This design was run with modified .lib files in place of the original ASAP7 PDK's. Gate delays, capacitances and power were changed (see the excerpt below), so these are not the results of the original ASAP7. The PDK's .lef, .gds and wire RC files are unchanged.

`src/rtl/sc_ball_shifter.sv`:
```
// Player-1 pong ball shifter: one-hot ball in bits 7..4, moved one step per game tick.
// Define SC_BALLSHIFTER_SPEEDUP_EN to shorten the tick period after each successful paddle hit.
module sc_ball_shifter #(
    parameter int                   DATAWIDTH       = 8,
    parameter int                   PRESCALER_WIDTH = 24,
    parameter int                   TICK_DIV        = 12500000,
    parameter logic [DATAWIDTH-1:0] SERVE_VALUE     = 8'b01000000
) (
    input  logic                 SC_BALLSHIFTER_CLOCK_50,
    input  logic                 SC_BALLSHIFTER_RESET_InLow,
    input  logic                 SC_BALLSHIFTER_start_InLow,
    input  logic                 SC_BALLSHIFTER_hit_InLow,
    input  logic                 SC_BALLSHIFTER_izquierda_InLow,
    input  logic                 SC_BALLSHIFTER_derecha_InLow,
    output logic [DATAWIDTH-1:0] SC_BALLSHIFTER_data_OutBUS,
    output logic                 SC_BALLSHIFTER_miss_OutLow,
    output logic                 SC_BALLSHIFTER_tick_OutHigh
);

    typedef enum logic [1:0] {IDLE, MOVE_LEFT, MOVE_RIGHT, MISS} state_t;

    localparam logic [PRESCALER_WIDTH-1:0] TICK_DIV_W = PRESCALER_WIDTH'(TICK_DIV);
    localparam logic [PRESCALER_WIDTH-1:0] ONE_W      = PRESCALER_WIDTH'(1);

    state_t                      state;
    logic [PRESCALER_WIDTH-1:0]  prescaler;
    logic [PRESCALER_WIDTH-1:0]  reload;
    logic [DATAWIDTH-1:0]        data;
    logic                        miss_n;
    logic                        moving;
    logic                        tick;
    logic                        hit_ok;

    assign moving = (state == MOVE_LEFT) || (state == MOVE_RIGHT);
    assign tick   = moving && (prescaler == reload - ONE_W);
    assign hit_ok = tick && (state == MOVE_LEFT) && (data != '0)
                    && !SC_BALLSHIFTER_izquierda_InLow && !SC_BALLSHIFTER_hit_InLow;

`ifdef SC_BALLSHIFTER_SPEEDUP_EN
    localparam logic [PRESCALER_WIDTH-1:0] FLOOR_W = PRESCALER_WIDTH'(TICK_DIV >> 2);

    logic [PRESCALER_WIDTH-1:0] reload_dec;
    logic [PRESCALER_WIDTH-1:0] reload_next;

    always_comb begin
        reload_dec  = reload - (reload >> 3);
        reload_next = (reload_dec < FLOOR_W) ? FLOOR_W : reload_dec;
    end

    // Reload shrinks on each returned ball and is restored on every serve.
    always_ff @(posedge SC_BALLSHIFTER_CLOCK_50 or negedge SC_BALLSHIFTER_RESET_InLow) begin
        if (!SC_BALLSHIFTER_RESET_InLow) begin
            reload <= TICK_DIV_W;
        end else if (state == IDLE && !SC_BALLSHIFTER_start_InLow) begin
            reload <= TICK_DIV_W;
        end else if (hit_ok) begin
            reload <= reload_next;
        end
    end
`else
    assign reload = TICK_DIV_W;
`endif

    always_ff @(posedge SC_BALLSHIFTER_CLOCK_50 or negedge SC_BALLSHIFTER_RESET_InLow) begin
        if (!SC_BALLSHIFTER_RESET_InLow) begin
            state     <= IDLE;
            data      <= '0;
            miss_n    <= 1'b1;
            prescaler <= '0;
        end else begin
            miss_n <= 1'b1;
            case (state)
                IDLE: begin
                    prescaler <= '0;
                    if (!SC_BALLSHIFTER_start_InLow) begin
                        data  <= SERVE_VALUE;
                        state <= MOVE_RIGHT;
                    end
                end
                MOVE_RIGHT, MOVE_LEFT: begin
                    if (!tick) begin
                        prescaler <= prescaler + ONE_W;
                    end else begin
                        prescaler <= '0;
                        // An empty vector can only come from corruption; drop back without a miss.
                        if (data == '0) begin
                            state <= IDLE;
                        end else if (state == MOVE_RIGHT) begin
                            if (!SC_BALLSHIFTER_derecha_InLow) begin
                                state <= MOVE_LEFT;
                                data  <= data << 1;
                            end else begin
                                data <= data >> 1;
                            end
                        end else if (SC_BALLSHIFTER_izquierda_InLow) begin
                            data <= data << 1;
                        end else if (!SC_BALLSHIFTER_hit_InLow) begin
                            state <= MOVE_RIGHT;
                            data  <= data >> 1;
                        end else begin
                            state  <= MISS;
                            data   <= '0;
                            miss_n <= 1'b0;
                        end
                    end
                end
                MISS: begin
                    prescaler <= '0;
                    state     <= IDLE;
                end
                default: begin
                    prescaler <= '0;
                    state     <= IDLE;
                end
            endcase
        end
    end

    assign SC_BALLSHIFTER_data_OutBUS  = data;
    assign SC_BALLSHIFTER_miss_OutLow  = miss_n;
    assign SC_BALLSHIFTER_tick_OutHigh = tick;

endmodule
```
`config.mk`:
```
export PLATFORM = asap7
export DESIGN_NAME = sc_ball_shifter
export DESIGN_NICKNAME = d
export VERILOG_FILES = /design/src/rtl/sc_ball_shifter.sv
export SDC_FILE = /design/constraint.sdc
export NUM_CORES = 1
export LEC_CHECK = 0
export BUFFER_PORTS_ARGS = -buffer_cell BUFx4_ASAP7_75t_R
export CAP_MARGIN = 10
export CORE_ASPECT_RATIO = 1.25
export CORE_UTILIZATION = 43
export CORNER = WC
export CTS_BUF_LIST = BUFx8_ASAP7_75t_R
export CTS_CLUSTER_DIAMETER = 5
export DETAILED_ROUTE_END_ITERATION = 7
export PLACE_DENSITY_LB_ADDON = 0.25
export SETUP_SLACK_MARGIN = 30.0
export SLEW_MARGIN = 10
export SYNTH_ARGS = -nofsm -noshare
export SYNTH_HDL_FRONTEND = slang
export SYNTH_SLANG_ARGS = --single-unit
export WC_NLDM_LIB_FILES = /design/modified/asap7sc7p5t_AO_RVT_SS_nldm_211120.lib /design/modified/asap7sc7p5t_INVBUF_RVT_SS_nldm_220122.lib /design/modified/asap7sc7p5t_OA_RVT_SS_nldm_211120.lib /design/modified/asap7sc7p5t_SIMPLE_RVT_SS_nldm_211120.lib /design/modified/asap7sc7p5t_SEQ_RVT_SS_nldm_220123.lib
```
`constraint.sdc`:
```
# times in ps, capacitances in fF
create_clock -name SC_BALLSHIFTER_CLOCK_50 -period 1930 [get_ports SC_BALLSHIFTER_CLOCK_50]
set_input_delay 386 -clock SC_BALLSHIFTER_CLOCK_50 [delete_from_list [all_inputs] [get_ports SC_BALLSHIFTER_CLOCK_50]]
set_output_delay 386 -clock SC_BALLSHIFTER_CLOCK_50 [all_outputs]
set_load 1 [all_outputs]
```
`asap7_excerpts/config.mk`:
```
# Excerpt of asap7/config.mk
# The design's config.mk overrides what is set with ?=.
export DONT_USE_CELLS          = *x1p*_ASAP7* *xp*_ASAP7*
export DONT_USE_CELLS          += SDF* ICG*
export PLACE_DENSITY ?= 0.60
export MIN_ROUTING_LAYER       ?= M2
export MIN_CLK_ROUTING_LAYER   ?= M4
export MAX_ROUTING_LAYER       ?= M7
```
`asap7_excerpts/tech.lef`:
```
# Excerpt of asap7/lef/asap7_tech_1x_201209.lef
LAYER M1
  TYPE ROUTING ;
  DIRECTION VERTICAL ;
  PITCH 0.036 ;
  WIDTH 0.018 ;
END M1
LAYER M2
  TYPE ROUTING ;
  DIRECTION HORIZONTAL ;
  WIDTH 0.018 ;
  PITCH 0.045 0.036 ;
END M2
LAYER M3
  TYPE ROUTING ;
  DIRECTION VERTICAL ;
  PITCH 0.036 ;
  WIDTH 0.018 ;
END M3
LAYER M4
  TYPE ROUTING ;
  DIRECTION HORIZONTAL ;
  PITCH 0.048 ;
  WIDTH 0.024 ;
END M4
LAYER M5
  TYPE ROUTING ;
  DIRECTION VERTICAL ;
  PITCH 0.048 ;
  WIDTH 0.024 ;
END M5
LAYER M6
  TYPE ROUTING ;
  DIRECTION HORIZONTAL ;
  PITCH 0.064 ;
  WIDTH 0.032 ;
END M6
LAYER M7
  TYPE ROUTING ;
  DIRECTION VERTICAL ;
  PITCH 0.064 ;
  WIDTH 0.032 ;
  TYPE ROUTING ;
  DIRECTION VERTICAL ;
END M7
# Excerpt of asap7/lef/asap7sc7p5t_28_R_1x_220121a.lef
SITE asap7sc7p5t
  CLASS CORE ;
  SIZE 0.054 BY 0.270 ;
END asap7sc7p5t
```
`asap7_excerpts/setRC.tcl`:
```
# Excerpt of asap7/setRC.tcl
# Resistance in kohm and capacitance in fF, per um of wire. Final timing uses extracted values instead.
set_layer_rc -layer M2 -resistance 4.62311E-02 -capacitance 1.84542E-01
set_layer_rc -layer M3 -resistance 3.63251E-02 -capacitance 1.53955E-01
set_layer_rc -layer M4 -resistance 2.03083E-02 -capacitance 1.89434E-01
set_layer_rc -layer M5 -resistance 1.93005E-02 -capacitance 1.71593E-01
set_layer_rc -layer M6 -resistance 1.18619E-02 -capacitance 1.76146E-01
set_layer_rc -layer M7 -resistance 1.25311E-02 -capacitance 1.47030E-01
set_wire_rc -signal -resistance 3.23151E-02 -capacitance 1.73323E-01
set_wire_rc -clock -resistance 5.13971E-02 -capacitance 1.44549E-01
```
`asap7_excerpts/modified/cells.lib`:
```
/* modified .lib (not the original values) */
/* An excerpt, not the whole library; the values are the modified ones that the flow read. It holds,
   for a selection of cell families, the type with the most total area after synthesis of run 1.
   Some cells of the worst setup path after synthesis of run 1 are included. Delay tables are given
   for some arcs of that path, cut to the rows and columns near its slews and loads. Where several
   tables fit an arc's edges, the slowest sets its delay; tables that set no delay on this path are
   left out. Further tables are examples, with their first few index points only. Units and nominal
   conditions, the same in each file, are given once. Everything else is left out. */
/* /design/modified/asap7sc7p5t_AO_RVT_SS_nldm_211120.lib (modified) */
library (asap7sc7p5t_AO_RVT_SS_nldm_211120) {
  delay_model : table_lookup;
  capacitive_load_unit (1,ff);
  leakage_power_unit : "1pW";
  time_unit : "1ps";
  voltage_unit : "1V";
  nom_voltage : 0.63;
  lu_table_template (delay_template_7x7_x1) {
    variable_1 : input_net_transition;
    variable_2 : total_output_net_capacitance;
  }
  cell (AO21x1_ASAP7_75t_R) {
    area : 0.08748;
    leakage_power () {
      value : 3302.83;
    }
    pin (Y) {
      direction : output;
      function : "(A1 * A2) + (B)";
      timing () {
        related_pin : "A1";
        timing_sense : positive_unate;
        timing_type : combinational;
        cell_rise (delay_template_7x7_x1) {
          index_1 ("5, 10");
          index_2 ("0.72, 1.44");
          values ( \
            "35.3238, 42.8404", \
            "37.1314, 44.6525" \
          );
        }
      }
    }
    pin (A1) {
      direction : input;
      capacitance : 0.509361;
    }
    pin (A2) {
      direction : input;
      capacitance : 0.522969;
    }
    pin (B) {
      direction : input;
      capacitance : 0.52385;
    }
  }
}
/* /design/modified/asap7sc7p5t_INVBUF_RVT_SS_nldm_220122.lib (modified) */
library (asap7sc7p5t_INVBUF_RVT_SS_nldm_211120) {
  lu_table_template (delay_template_7x7_x1) {
    variable_1 : input_net_transition;
    variable_2 : total_output_net_capacitance;
  }
  cell (BUFx2_ASAP7_75t_R) {
    area : 0.0729;
    leakage_power () {
      value : 2508.25;
    }
    pin (Y) {
      direction : output;
      function : "A";
      timing () {
        related_pin : "A";
        timing_sense : positive_unate;
        timing_type : combinational;
        cell_fall (delay_template_7x7_x1) {
          index_1 ("20, 40, 80");
          index_2 ("5.76, 11.52");
          values ( \
            "68.7159, 90.6139", \
            "79.2966, 100.968", \
            "96.9761, 118.993" \
          );
        }
      }
    }
    pin (A) {
      direction : input;
      capacitance : 0.460915;
    }
  }
  cell (INVx1_ASAP7_75t_R) {
    area : 0.04374;
    leakage_power () {
      value : 1209.24;
    }
    pin (Y) {
      direction : output;
      function : "!A";
      timing () {
        related_pin : "A";
        timing_sense : negative_unate;
        timing_type : combinational;
        cell_rise (delay_template_7x7_x1) {
          index_1 ("40, 80");
          index_2 ("1.44, 2.88, 5.76");
          values ( \
            "38.898, 53.5134, 80.2529", \
            "52.2022, 72.3898, 102.281" \
          );
        }
      }
    }
    pin (A) {
      direction : input;
      capacitance : 0.723457;
    }
  }
}
/* /design/modified/asap7sc7p5t_OA_RVT_SS_nldm_211120.lib (modified) */
library (asap7sc7p5t_OA_RVT_SS_nldm_211120) {
  lu_table_template (delay_template_7x7_x1) {
    variable_1 : input_net_transition;
    variable_2 : total_output_net_capacitance;
  }
  cell (OAI22x1_ASAP7_75t_R) {
    area : 0.1458;
    leakage_power () {
      value : 2866.86;
    }
    pin (Y) {
      direction : output;
      function : "(!A1 * !A2) + (!B1 * !B2)";
      timing () {
        related_pin : "A1";
        timing_sense : negative_unate;
        timing_type : combinational;
        cell_rise (delay_template_7x7_x1) {
          index_1 ("5, 10");
          index_2 ("0.72, 1.44");
          values ( \
            "28.6381, 37.5005", \
            "30.8572, 39.8159" \
          );
        }
      }
    }
    pin (A1) {
      direction : input;
      capacitance : 1.02583;
    }
    pin (A2) {
      direction : input;
      capacitance : 1.16978;
    }
    pin (B1) {
      direction : input;
      capacitance : 0.936181;
    }
    pin (B2) {
      direction : input;
      capacitance : 1.08001;
    }
  }
}
/* /design/modified/asap7sc7p5t_SIMPLE_RVT_SS_nldm_211120.lib (modified) */
library (asap7sc7p5t_SIMPLE_RVT_SS_nldm_211120) {
  lu_table_template (delay_template_7x7_x1) {
    variable_1 : input_net_transition;
    variable_2 : total_output_net_capacitance;
  }
  power_lut_template (power_template_7x7_x1) {
    variable_1 : input_transition_time;
    variable_2 : total_output_net_capacitance;
  }
  cell (AND3x1_ASAP7_75t_R) {
    area : 0.08748;
    leakage_power () {
      value : 1794.28;
    }
    pin (Y) {
      direction : output;
      function : "(A * B * C)";
      timing () {
        related_pin : "A";
        timing_sense : positive_unate;
        timing_type : combinational;
        cell_rise (delay_template_7x7_x1) {
          index_1 ("5, 10");
          index_2 ("0.72, 1.44, 2.88");
          values ( \
            "38.512, 45.5179, 57.672", \
            "39.9657, 46.9303, 59.1192" \
          );
        }
      }
      internal_power () {
        related_pin : "C";
        rise_power (power_template_7x7_x1) {
          index_1 ("5, 10");
          index_2 ("0.72, 1.44, 2.88");
          values ( \
            "0.0597705, 0.0619917, 0.0642754", \
            "0.0583441, 0.0605159, 0.0627974" \
          );
        }
      }
    }
    pin (A) {
      direction : input;
      capacitance : 0.718755;
    }
    pin (B) {
      direction : input;
      capacitance : 0.669584;
    }
    pin (C) {
      direction : input;
      capacitance : 0.668549;
    }
  }
  cell (NAND2x1_ASAP7_75t_R) {
    area : 0.08748;
    leakage_power () {
      value : 1274.88;
    }
    pin (Y) {
      direction : output;
      function : "(!A) + (!B)";
      timing () {
        related_pin : "A";
        timing_sense : negative_unate;
        timing_type : combinational;
        cell_rise (delay_template_7x7_x1) {
          index_1 ("5, 10");
          index_2 ("0.72, 1.44");
          values ( \
            "27.928, 36.7835", \
            "30.9956, 39.9273" \
          );
        }
      }
      internal_power () {
        related_pin : "B";
        rise_power (power_template_7x7_x1) {
          index_1 ("5, 10");
          index_2 ("0.72, 1.44");
          values ( \
            "0.120771, 0.124548", \
            "0.11581, 0.12054" \
          );
        }
      }
    }
    pin (A) {
      direction : input;
      capacitance : 1.13763;
    }
    pin (B) {
      direction : input;
      capacitance : 1.13707;
    }
  }
  cell (NOR2x1_ASAP7_75t_R) {
    area : 0.08748;
    leakage_power () {
      value : 2894.41;
    }
    pin (Y) {
      direction : output;
      function : "(!A * !B)";
      timing () {
        related_pin : "A";
        timing_sense : negative_unate;
        timing_type : combinational;
        cell_rise (delay_template_7x7_x1) {
          index_1 ("5, 10, 20");
          index_2 ("0.72, 1.44, 2.88");
          values ( \
            "15.7575, 21.0121, 31.4067", \
            "17.6018, 22.8954, 33.3326", \
            "20.7945, 26.1276, 36.6284" \
          );
        }
      }
    }
    pin (A) {
      direction : input;
      capacitance : 0.855587;
    }
    pin (B) {
      direction : input;
      capacitance : 0.869645;
    }
  }
  cell (OR2x2_ASAP7_75t_R) {
    area : 0.08748;
    leakage_power () {
      value : 2006.1;
    }
    pin (Y) {
      direction : output;
      function : "(A) + (B)";
    }
    pin (A) {
      direction : input;
      capacitance : 0.41627;
    }
    pin (B) {
      direction : input;
      capacitance : 0.428402;
    }
  }
  cell (OR3x1_ASAP7_75t_R) {
    area : 0.08748;
    pin (Y) {
      direction : output;
      function : "(A) + (B) + (C)";
      timing () {
        related_pin : "A";
        timing_sense : positive_unate;
        timing_type : combinational;
        cell_fall (delay_template_7x7_x1) {
          index_1 ("20, 40");
          index_2 ("0.72, 1.44");
          values ( \
            "66.5691, 75.0776", \
            "75.1064, 83.5621" \
          );
        }
      }
    }
    pin (A) {
      direction : input;
      capacitance : 0.483278;
    }
    pin (B) {
      direction : input;
      capacitance : 0.449595;
    }
    pin (C) {
      direction : input;
      capacitance : 0.450053;
    }
  }
  cell (OR5x1_ASAP7_75t_R) {
    area : 0.11664;
    pin (Y) {
      direction : output;
      function : "(A) + (B) + (C) + (D) + (E)";
      timing () {
        related_pin : "D";
        timing_sense : positive_unate;
        timing_type : combinational;
        cell_fall (delay_template_7x7_x1) {
          index_1 ("20, 40, 80");
          index_2 ("0.72, 1.44");
          values ( \
            "111.837, 122.748", \
            "116.906, 127.809", \
            "125.639, 136.551" \
          );
        }
      }
    }
    pin (A) {
      direction : input;
      capacitance : 0.425091;
    }
    pin (B) {
      direction : input;
      capacitance : 0.38257;
    }
    pin (C) {
      direction : input;
      capacitance : 0.381211;
    }
    pin (D) {
      direction : input;
      capacitance : 0.382337;
    }
    pin (E) {
      direction : input;
      capacitance : 0.41507;
    }
  }
  cell (TIEHIx1_ASAP7_75t_R) {
    area : 0.04374;
    leakage_power () {
      value : 1.46708;
    }
    pin (H) {
      direction : output;
      function : "1";
    }
  }
  cell (XNOR2x2_ASAP7_75t_R) {
    area : 0.16038;
    leakage_power () {
      value : 3542.36;
    }
    pin (Y) {
      direction : output;
      function : "(A * B) + (!A * !B)";
      timing () {
        related_pin : "B";
        timing_sense : negative_unate;
        timing_type : combinational;
        when : "!A";
        cell_fall (delay_template_7x7_x1) {
          index_1 ("40, 80, 160");
          index_2 ("2.88, 5.76");
          values ( \
            "91.7525, 104.131", \
            "102.295, 114.671", \
            "118.314, 130.644" \
          );
        }
      }
    }
    pin (A) {
      direction : input;
      capacitance : 0.938279;
    }
    pin (B) {
      direction : input;
      capacitance : 0.893143;
    }
  }
}
/* /design/modified/asap7sc7p5t_SEQ_RVT_SS_nldm_220123.lib (modified) */
library (asap7sc7p5t_SEQ_RVT_SS_nldm_220123) {
  lu_table_template (delay_template_7x7) {
    variable_1 : input_net_transition;
    variable_2 : total_output_net_capacitance;
  }
  power_lut_template (passive_power_template_7x1) {
    variable_1 : input_transition_time;
  }
  cell (DFFASRHQNx1_ASAP7_75t_R) {
    area : 0.37908;
    leakage_power () {
      value : 7648.38;
    }
    pin (QN) {
      direction : output;
      function : "IQN";
      timing () {
        related_pin : "CLK";
        timing_sense : non_unate;
        timing_type : rising_edge;
        cell_rise (delay_template_7x7) {
          index_1 ("5, 10");
          index_2 ("0.72, 1.44");
          values ( \
            "122.166, 135.338", \
            "125.15, 138.346" \
          );
        }
      }
    }
    pin (CLK) {
      direction : input;
      capacitance : 0.555497;
      internal_power () {
        when : "(!D * !RESETN * !SETN * !QN)";
        rise_power (passive_power_template_7x1) {
          index_1 ("5, 10, 20");
          values ( \
            "0.171937, 0.170664, 0.168647" \
          );
        }
      }
    }
    pin (D) {
      direction : input;
      capacitance : 0.675598;
    }
    pin (RESETN) {
      direction : input;
      capacitance : 0.901152;
    }
    pin (SETN) {
      direction : input;
      capacitance : 1.3138;
    }
    ff (IQN,IQNN) {
      clear : "!SETN";
      clocked_on : "CLK";
      next_state : "!D";
      preset : "!RESETN";
    }
  }
}
```
Results with the modified .lib:
# Yosys cells after proc, flatten, opt, wreduce, memory -nomap -nowiden
# Cells that the tools add are included.
dict set report word_totals {
  reg_bits 35
  input_bits 6
  output_inout_bits 10
  wordCells 47
}
dict set report classes {
  add_sub_neg 1
  n_eq_ne 9
  mux 24
  reduce_logical 9
}
# cell count
set ops {}
lappend ops {{two-way mux 8 bit} 6}
lappend ops {{case mux 24 bit (2 select lines)} 1}
lappend ops {{adder 24 x 1 -> 24 bit (second input constant)} 1}
lappend ops {{== test 24 bit (second input constant)} 1}
lappend ops {{two-way mux 24 bit} 1}
lappend ops {{case mux 8 bit (2 select lines)} 1}
lappend ops {{two-way mux 2 bit} 6}
lappend ops {{zero test 8 bit} 1}
lappend ops {{inequality test 4 bit (second input constant)} 2}
lappend ops {{AND reduction 4 bit} 2}
lappend ops {{two-way mux 1 bit} 7}
lappend ops {{two-way mux 7 bit} 1}
lappend ops {{inequality test 2 bit (second input constant)} 3}
lappend ops {{case mux 2 bit (3 select lines)} 1}
lappend ops {{== test 2 bit (second input constant)} 2}
lappend ops {{OR reduction 2 bit} 2}
lappend ops {{== test 2 x 1 -> 1 bit (second input constant)} 1}
lappend ops {{zero test 2 bit} 1}
lappend ops {{nonzero test 2 bit} 1}
lappend ops {{logical AND 1 bit} 1}
lappend ops {{logical OR 1 bit} 1}

# Longest topological paths before layout
# Gate-level depths: netlist of run 1.
dict set report logic_depth {
  word_depth 6
  ltp_mapped 8
}

# Worst setup path after synthesis of run 1
# Ideal clock, no wire load.
dict set report synth_path {
  kind {reg-to-output}
  from {register state[0]}
  to {output SC_BALLSHIFTER_tick_OutHigh}
  t_arrival_ps 587.7
  required_time_ps 1544.0
  slack_ps 956.3
  stages_incl_launch_ff 7
  path_cell_list {DFFASRHQNx1 BUFx3 XNOR2x2 OR5x1 OR3x1 BUFx2 INVx1}
}
dict set report synth_between {
  elab_chain_cells 3
  word_cells_on_any_way 4
  classes_between {eq/ne (2); reduce/logical (2)}
}
# item line
set synth_rtl {}
lappend synth_rtl {{start: declaration} 25} ;# state_t state;
lappend synth_rtl {{start signal: assignment} 66} ;# state <= IDLE;
lappend synth_rtl {{start signal: assignment} 77} ;# state <= MOVE_RIGHT;
lappend synth_rtl {{start signal: assignment} 87} ;# state <= IDLE;
lappend synth_rtl {{== test 2 x 1 -> 1 bit / == test 2 bit (equally long branches)} 34} ;# assign moving = (state == MOVE_LEFT) || (state == MOVE_RIGHT);
lappend synth_rtl {{logical OR 1 bit (*)} 34}
lappend synth_rtl {{logical AND 1 bit (*)} 35} ;# assign tick = moving && (prescaler == reload - ONE_W);
lappend synth_rtl {{end: declaration} 17} ;# output logic SC_BALLSHIFTER_tick_OutHigh
# Mark *: on every way between the ends. The rest lies on a longest branch, timed or not.

# Final worst setup path of run 1
# Same ends and word-level chain as after synthesis.

# Cells and area after synthesis of run 1, for the excerpt's cell types
# cell count area_um2
set synth_cells_by_type {}
lappend synth_cells_by_type {DFFASRHQNx1 35 13.268}
lappend synth_cells_by_type {NAND2x1 22 1.925}
lappend synth_cells_by_type {AND3x1 20 1.750}
lappend synth_cells_by_type {OR2x2 15 1.312}
lappend synth_cells_by_type {OR3x1 15 1.312}
lappend synth_cells_by_type {OAI22x1 7 1.021}
lappend synth_cells_by_type {OR5x1 7 0.816}
lappend synth_cells_by_type {INVx1 18 0.787}
lappend synth_cells_by_type {NOR2x1 7 0.612}
lappend synth_cells_by_type {XNOR2x2 3 0.481}
lappend synth_cells_by_type {AO21x1 5 0.437}
lappend synth_cells_by_type {BUFx2 4 0.292}
lappend synth_cells_by_type {TIEHIx1 1 0.044}
lappend synth_cells_by_type {{types not in the excerpt (14)} 40 4.243}
lappend synth_cells_by_type {{all cells} 199 28.300}

# Worst setup path after synthesis of run 1, arc by arc
# Ideal clock, no wire load.
dict set report synth_launch {
  kind {reg-to-output}
  launch_clk_at_ps 0.0
}
# cell pins edges input_slew_ps output_load_fF arc_delay_ps
set synth_path_arcs {}
lappend synth_path_arcs {DFFASRHQNx1 {CLK -> QN} {rise -> rise} 0.0 0.53 115.8}
lappend synth_path_arcs {BUFx3 {A -> Y} {rise -> rise} 43.6 5.84 68.5}
lappend synth_path_arcs {XNOR2x2 {B -> Y} {rise -> fall} 51.7 3.09 95.7}
lappend synth_path_arcs {OR5x1 {D -> Y} {fall -> fall} 37.3 0.48 112.6}
lappend synth_path_arcs {OR3x1 {A -> Y} {fall -> fall} 36.2 0.46 70.4}
lappend synth_path_arcs {BUFx2 {A -> Y} {fall -> fall} 25.2 5.95 72.2}
lappend synth_path_arcs {INVx1 {A -> Y} {fall -> rise} 55.0 2.17 52.4}
dict set report synth_capture {
  t_arrival_ps 587.7
  required_time_ps 1544.0
  slack_ps 956.3
}

Results with the modified .lib:
==> results.cfg, run 1 <==
[drt]
drt-initial-drc-count = 32
avgRoutedWirePerCell_um = 1.49
drt-pass1-iter-count = 2
viasPerCell = 6.16
post-route-drc-count = 0
routed-via-count = 1941
wl_um = 470
drt.antenna.violating_nets = 0

[cts]
clock-root-buffer = BUFx8
clkTransAtPathRegs_ps = 38
clock-sinks = 35
htreeDepth = 2
clk-insertion-delay-late_ps = 107
maximum_count_of_clock_buffers_along_a_single_path = 2
cts-resized-gates = 0
cts_made_buffers = 5
hold_buffers = 0
cts_post_setup_buffers_inserted = 0
tritoncts = done

[setup_path]
critical_path_cell_list = XNOR2x2, OR5x1, OR3x1, INVx1, BUFx4
timing_worst_setup_path_type = reg2out
reg2reg_setup_slack_ps = 982
r2r-end = prescaler[21]
cp.arrival_ps = 863
cp-end-kind = output port
worst_setup_path_startpoint = state[0]
timing.critical_path.slowest_cell_delay_ps = 223
worst-path-max-fanout = 9
timing.critical_path.max_delay_family = simple AND/OR/NAND/NOR gates
worstReg2RegStart = prescaler[0]
worstRegToRegCells = 6
worst-path-buf-inv = 2
sort_of_element_at_the_start_of_the_critical_path = flop
worst_path_slowest_cell = DFFASRHQNx1
crit_cells = 5
worst_ep_required_time_ps = 1544

[power_and_ir_drop]
power.density_cell_area_mw_per_mm2 = 1590
power.static_leakage_uw = 0.472
vdd.ir_drop.worst_mv = 0.384

[global_route]
grt-busiest-layer = M3
global_route.overflow_total = 0
grtUsagem3 = 0.134
grt_util_all_layers = 0.0610
first_pass_grt_wire_length_um = 822
grt_use_m4 = 0.0186
grt_pass1_vias = 1845
grt_start_max_net_pins = 21
global_route.usage.m2 = 0.124

[yosys]
synth_seq_area_share = 0.469
synth.yosys.warnings = 1
yosys_register_bits = 35
synth.avg_cell_area_um2 = 0.142
synth.distinct_cells = 27
netlist_instances = 199
synth.cell_area_um2 = 28.3

[sta]
final.min_clock_period_ps = 1249
final_hold_viol_count = 0
fin_hold_ws_ps = 167
relSlewSlack = 0.398
fin_worst_skew_ps = 5.76
finalCritPeriodShare = 0.647
timing.fmax_mhz = 801
totalNegativeSetupSlack_ps = 0
rsz0062_at_grt = false
worst-slew-pin-transition_ps = 193
maxSlewViolCount = 0
setup_violations = 0

[cells_and_area]
final_cell_utilization_of_the_core = 0.527
num_antenna_cells = 0
finish.cell_count_without_fillers = 315
filler_cell_count = 358
area_growth_syn_to_layout_pct = 19.2
nNetsFinal = 254
post_route_cells_drive_above_1_share = 0.241

[floorplanning]
die_y_um = 11.1
fp.dieW_um = 9.26
io-pin-count = 16
initial_utilization = 0.442
std_cell_rows = 33
floorplan.core_area_um2 = 64.0
die-area_um2 = 102

[run_status]
outcome = complete, no violations

[placement]
buffer_ports.inserted = 15
post-dp-hpwl_um = 371
placed_cells = 307
routabilityCongestion = 0.544

[min_path]
worst_hold_startpoint = prescaler[22]
hold_ep = prescaler[22]
timing.hold.worst.class = reg2reg
worstHoldPathCells = 1

[job]
drv.max_cap_violation_count = 0
placed cells by master (no fill, tap or decap), drive strengths merged, types with 3 or more instances in the layout:
cell        n
AND2        6
AND3       21
AO21        5
AO22        3
BUF        21
DFFASRHQN  35
INV        22
NAND2      22
NOR2        7
OA21        7
OAI21       5
OAI22       7
OR2        15
OR3        15
OR4         5
OR5         7
TIEHI      35
XNOR2       3
cells in the mapped netlist, drive strengths merged:
cell type | n | area, um^2
AO32 | 1 | 0.117
OAI22 | 7 | 1.02
AND4 | 2 | 0.204
AOI21 | 2 | 0.233
OR5 | 7 | 0.816
OA21 | 7 | 0.714
AND3 | 21 | 1.85
NOR2 | 7 | 0.612
AO22 | 3 | 0.394
XOR2 | 1 | 0.160
AO21 | 5 | 0.437
OA211 | 2 | 0.233
XNOR2 | 3 | 0.481
OR4 | 5 | 0.510
OR3 | 15 | 1.31
INV | 19 | 0.846
NAND2 | 22 | 1.92
BUF | 8 | 0.700
TIEHI | 1 | 0.0437
OR2 | 15 | 1.31
DFFASRHQN | 35 | 13.3
AND2 | 6 | 0.525
OAI21 | 5 | 0.583
worst max-delay path by stage:
stage / endpoint / slack (ps)
2_1_floorplan: SC_BALLSHIFTER_tick_OutHigh / 956
3_3_place_gp: SC_BALLSHIFTER_tick_OutHigh / 820
3_5_place_dp: SC_BALLSHIFTER_tick_OutHigh / 809
4_1_cts: SC_BALLSHIFTER_tick_OutHigh / 679
5_1_grt: SC_BALLSHIFTER_tick_OutHigh / 649
6_report: SC_BALLSHIFTER_tick_OutHigh / 681
report_power, final:
group	leakage (uW)	switching [uW]	internal [uW]
sequential	0.133	3.62	11.8
combinational	0.312	13.2	10.5
clock	0.0280	7.09	6.78
registers in the layout, indices dropped and copies added, names as in the netlist:
register,cells
prescaler,24
SC_BALLSHIFTER_data_OutBUS,8
state,2
SC_BALLSHIFTER_miss_OutLow,1
layout make-up:
class,count,area [um^2],share of cell area
multi-input combinational,136,13.4,0.398
sequential,35,13.3,0.393
tap,66,1.92,0.0570
timing repair buffer,16,1.62,0.0480
tie,35,1.53,0.0454
clock inverter,3,0.233,0.00691
inverter,19,0.846,0.0251
clock buffer,5,0.875,0.0259
metrics by stage:
stage                     total power [uW]  instance area, um^2  worst slack, ps
after global placement                39.8                 32.6              820
final                                 53.5                 33.7              681
after global routing                  56.0                 33.7              649
after detailed placement              40.0                 32.6              809
after floorplan                       35.5                 29.8              956
after CTS                             54.0                 33.7              679
logic make-up after synthesis:
kind of cell / share of synthesized area
compound gates: 0.132
buf+inv: 0.0546
simple gates: 0.320
flops: 0.469
other cells: 0.00155
xor+xnor: 0.0227
per-layer routing:
metal | vias to the layer above | wire length, um
M1 | 748 | -
M2 | 1093 | 167
M3 | 86 | 249
M4 | 14 | 39
M5 | 0 | 12
M6 | 0 | 0
M7 | - | 0
Power figures use the tool's default switching activity.
==> run 2: changes to the inputs <==
clock period = 1010 ps   (was 1930 ps; I/O delays follow)
Results with the modified .lib:
==> run 2 against run 1 <==
Sequential share of layout area decreased by 0.55 points; sequential cell count unchanged; highest routed layer unchanged; final area increased by 1.4%.
==> results.cfg, run 2 (same netlist as run 1, synthesis figures left out) <==
[setup_path]
reg2reg_setup_slack_ps = 126
cp-end-kind = output port
worst-path-max-fanout = 4
worst_ep_required_time_ps = 808
cp.arrival_ps = 748
timing_worst_setup_path_type = reg2out
sort_of_element_at_the_start_of_the_critical_path = flop

[drt]
route.layer.m2.wl_um = 183
viasPerCell = 6.17
drt-pass1-iter-count = 3
wl_um = 482
drt.antenna.violating_nets = 0
routed-via-count = 1979
wl_m4_um = 28
detailroute.wirelength.m3_um = 260
avgRoutedWirePerCell_um = 1.50
route.top_layer_used = M5
drt-initial-drc-count = 21
post-route-drc-count = 0

[run_status]
outcome = complete, no violations

[sta]
setup_violations = 0
final.min_clock_period_ps = 950
final_hold_viol_count = 0
relSlewSlack = 0.503
maxSlewViolCount = 0
worst-slew-pin-transition_ps = 159
rsz0062_at_grt = false
timing.fmax_mhz = 1050
finalCritPeriodShare = 0.941
totalNegativeSetupSlack_ps = 0
fin_worst_skew_ps = 4.89

[cts]
clock-sinks = 35
clock-root-buffer = BUFx8
cts-resized-gates = 0
clk-insertion-delay-late_ps = 106
hold_buffers = 0
cts_post_setup_buffers_inserted = 0
htreeDepth = 2
clkTransAtPathRegs_ps = 37
maximum_count_of_clock_buffers_along_a_single_path = 2
cts_made_buffers = 5
tritoncts = done

[cells_and_area]
nNetsFinal = 260
max_flop_register = prescaler
final-seq-area_um2 = 13.3
area_growth_syn_to_layout_pct = 20.9
mostFrequentLayoutCells = 35 x DFFASRHQNx1, 35 x TIEHIx1, 22 x NAND2x1, 20 x AND3x1, 19 x INVx1
multiInputGateArea_um2 = 13.4
max_reg_flops = 24
finalInstanceArea_um2 = 34.2
num_antenna_cells = 0
post_route_cells_drive_above_1_share = 0.255
filler_cell_count = 368

[global_route]
global_route.overflow_total = 0
first_pass_grt_wire_length_um = 812
grt_util_all_layers = 0.0610
grt_start_max_net_pins = 25
grt_pass1_vias = 1874

[power_and_ir_drop]
power.density_cell_area_mw_per_mm2 = 2990
power.static_leakage_uw = 0.487
vdd.ir_drop.worst_mv = 0.713

[placement]
placed_cell_area_um2 = 33.0
post-dp-hpwl_um = 367
buffer_ports.inserted = 15
routabilityCongestion = 0.522

[floorplanning]
std_cell_rows = 33
fp.dieW_um = 9.26
die-area_um2 = 102
initial_utilization = 0.442
io-pin-count = 16
floorplan.core_area_um2 = 64.0
die_y_um = 11.1

[min_path]
timing.hold.worst.class = in2async

[job]
drv.max_cap_violation_count = 0
==> run 2: cell types whose count changed in the layout (fill, tap and decap cells not counted) <==
cell	change
BUFx3	+6
INVx1	+1
INVx4	-1
==> run 2: final timing paths <==
kind / startpoint / to / depth (start not counted)
setup reg to reg: prescaler[0] / prescaler[21] / 6
hold / removal: SC_BALLSHIFTER_RESET_InLow / prescaler[20] / 1
hold reg to reg: prescaler[22] / prescaler[22] / 1
max in group asynchronous: SC_BALLSHIFTER_RESET_InLow / state[1] / 2
min in group SC_BALLSHIFTER_CLOCK_50: prescaler[22] / prescaler[22] / 1
setup / recovery: prescaler[13] / SC_BALLSHIFTER_tick_OutHigh / 5
==> run 2: power breakdown <==
group	switching, uW	internal (uW)	total [uW]
sequential	5.57	22.6	28.3
clock	13.4	12.8	26.2
combinational	26.8	20.7	47.8
==> run 2: layout make-up <==
| type | instances | area share |
|---|---|---|
| clock buffers | 5 | 0.0256 |
| clock inverters | 3 | 0.00554 |
| inverters | 19 | 0.0247 |
| multi-input cells | 136 | 0.393 |
| flip-flops and latches | 35 | 0.388 |
| well taps | 66 | 0.0562 |
| tie cells | 35 | 0.0447 |
| repair buffers | 22 | 0.0626 |
==> run 2: through the flow <==
stage	utilization	worst slack (ps)	hold WS, ps	power (uW)	instances
floorplan	-	96.0	133	67.5	233
global placement	0.515	137	163	76.4	311
detailed placement	0.515	129	166	76.6	311
CTS	0.532	37.8	104	103	319
global route	0.535	31.0	103	106	321
finish	0.535	60.0	103	102	321
==> run 2: worst max-delay path, stage by stage, from the launching register on <==
cell and delay [ps]:
DFFASRHQNx1 193, OR4x1 107, OR5x1 112, OR3x1 98
INVx1 53, BUFx4 78
==> run 2: routing by layer <==
| metal | vias to the layer above | GRT usage |
|---|---|---|
| M2 | 1130 | 0.123 |
| M6 | 0 | 0 |
| M4 | 15 | 0.0225 |
| M7 | - | 0 |
| M5 | 0 | 0.0165 |
| M3 | 74 | 0.134 |
| M1 | 760 | - |
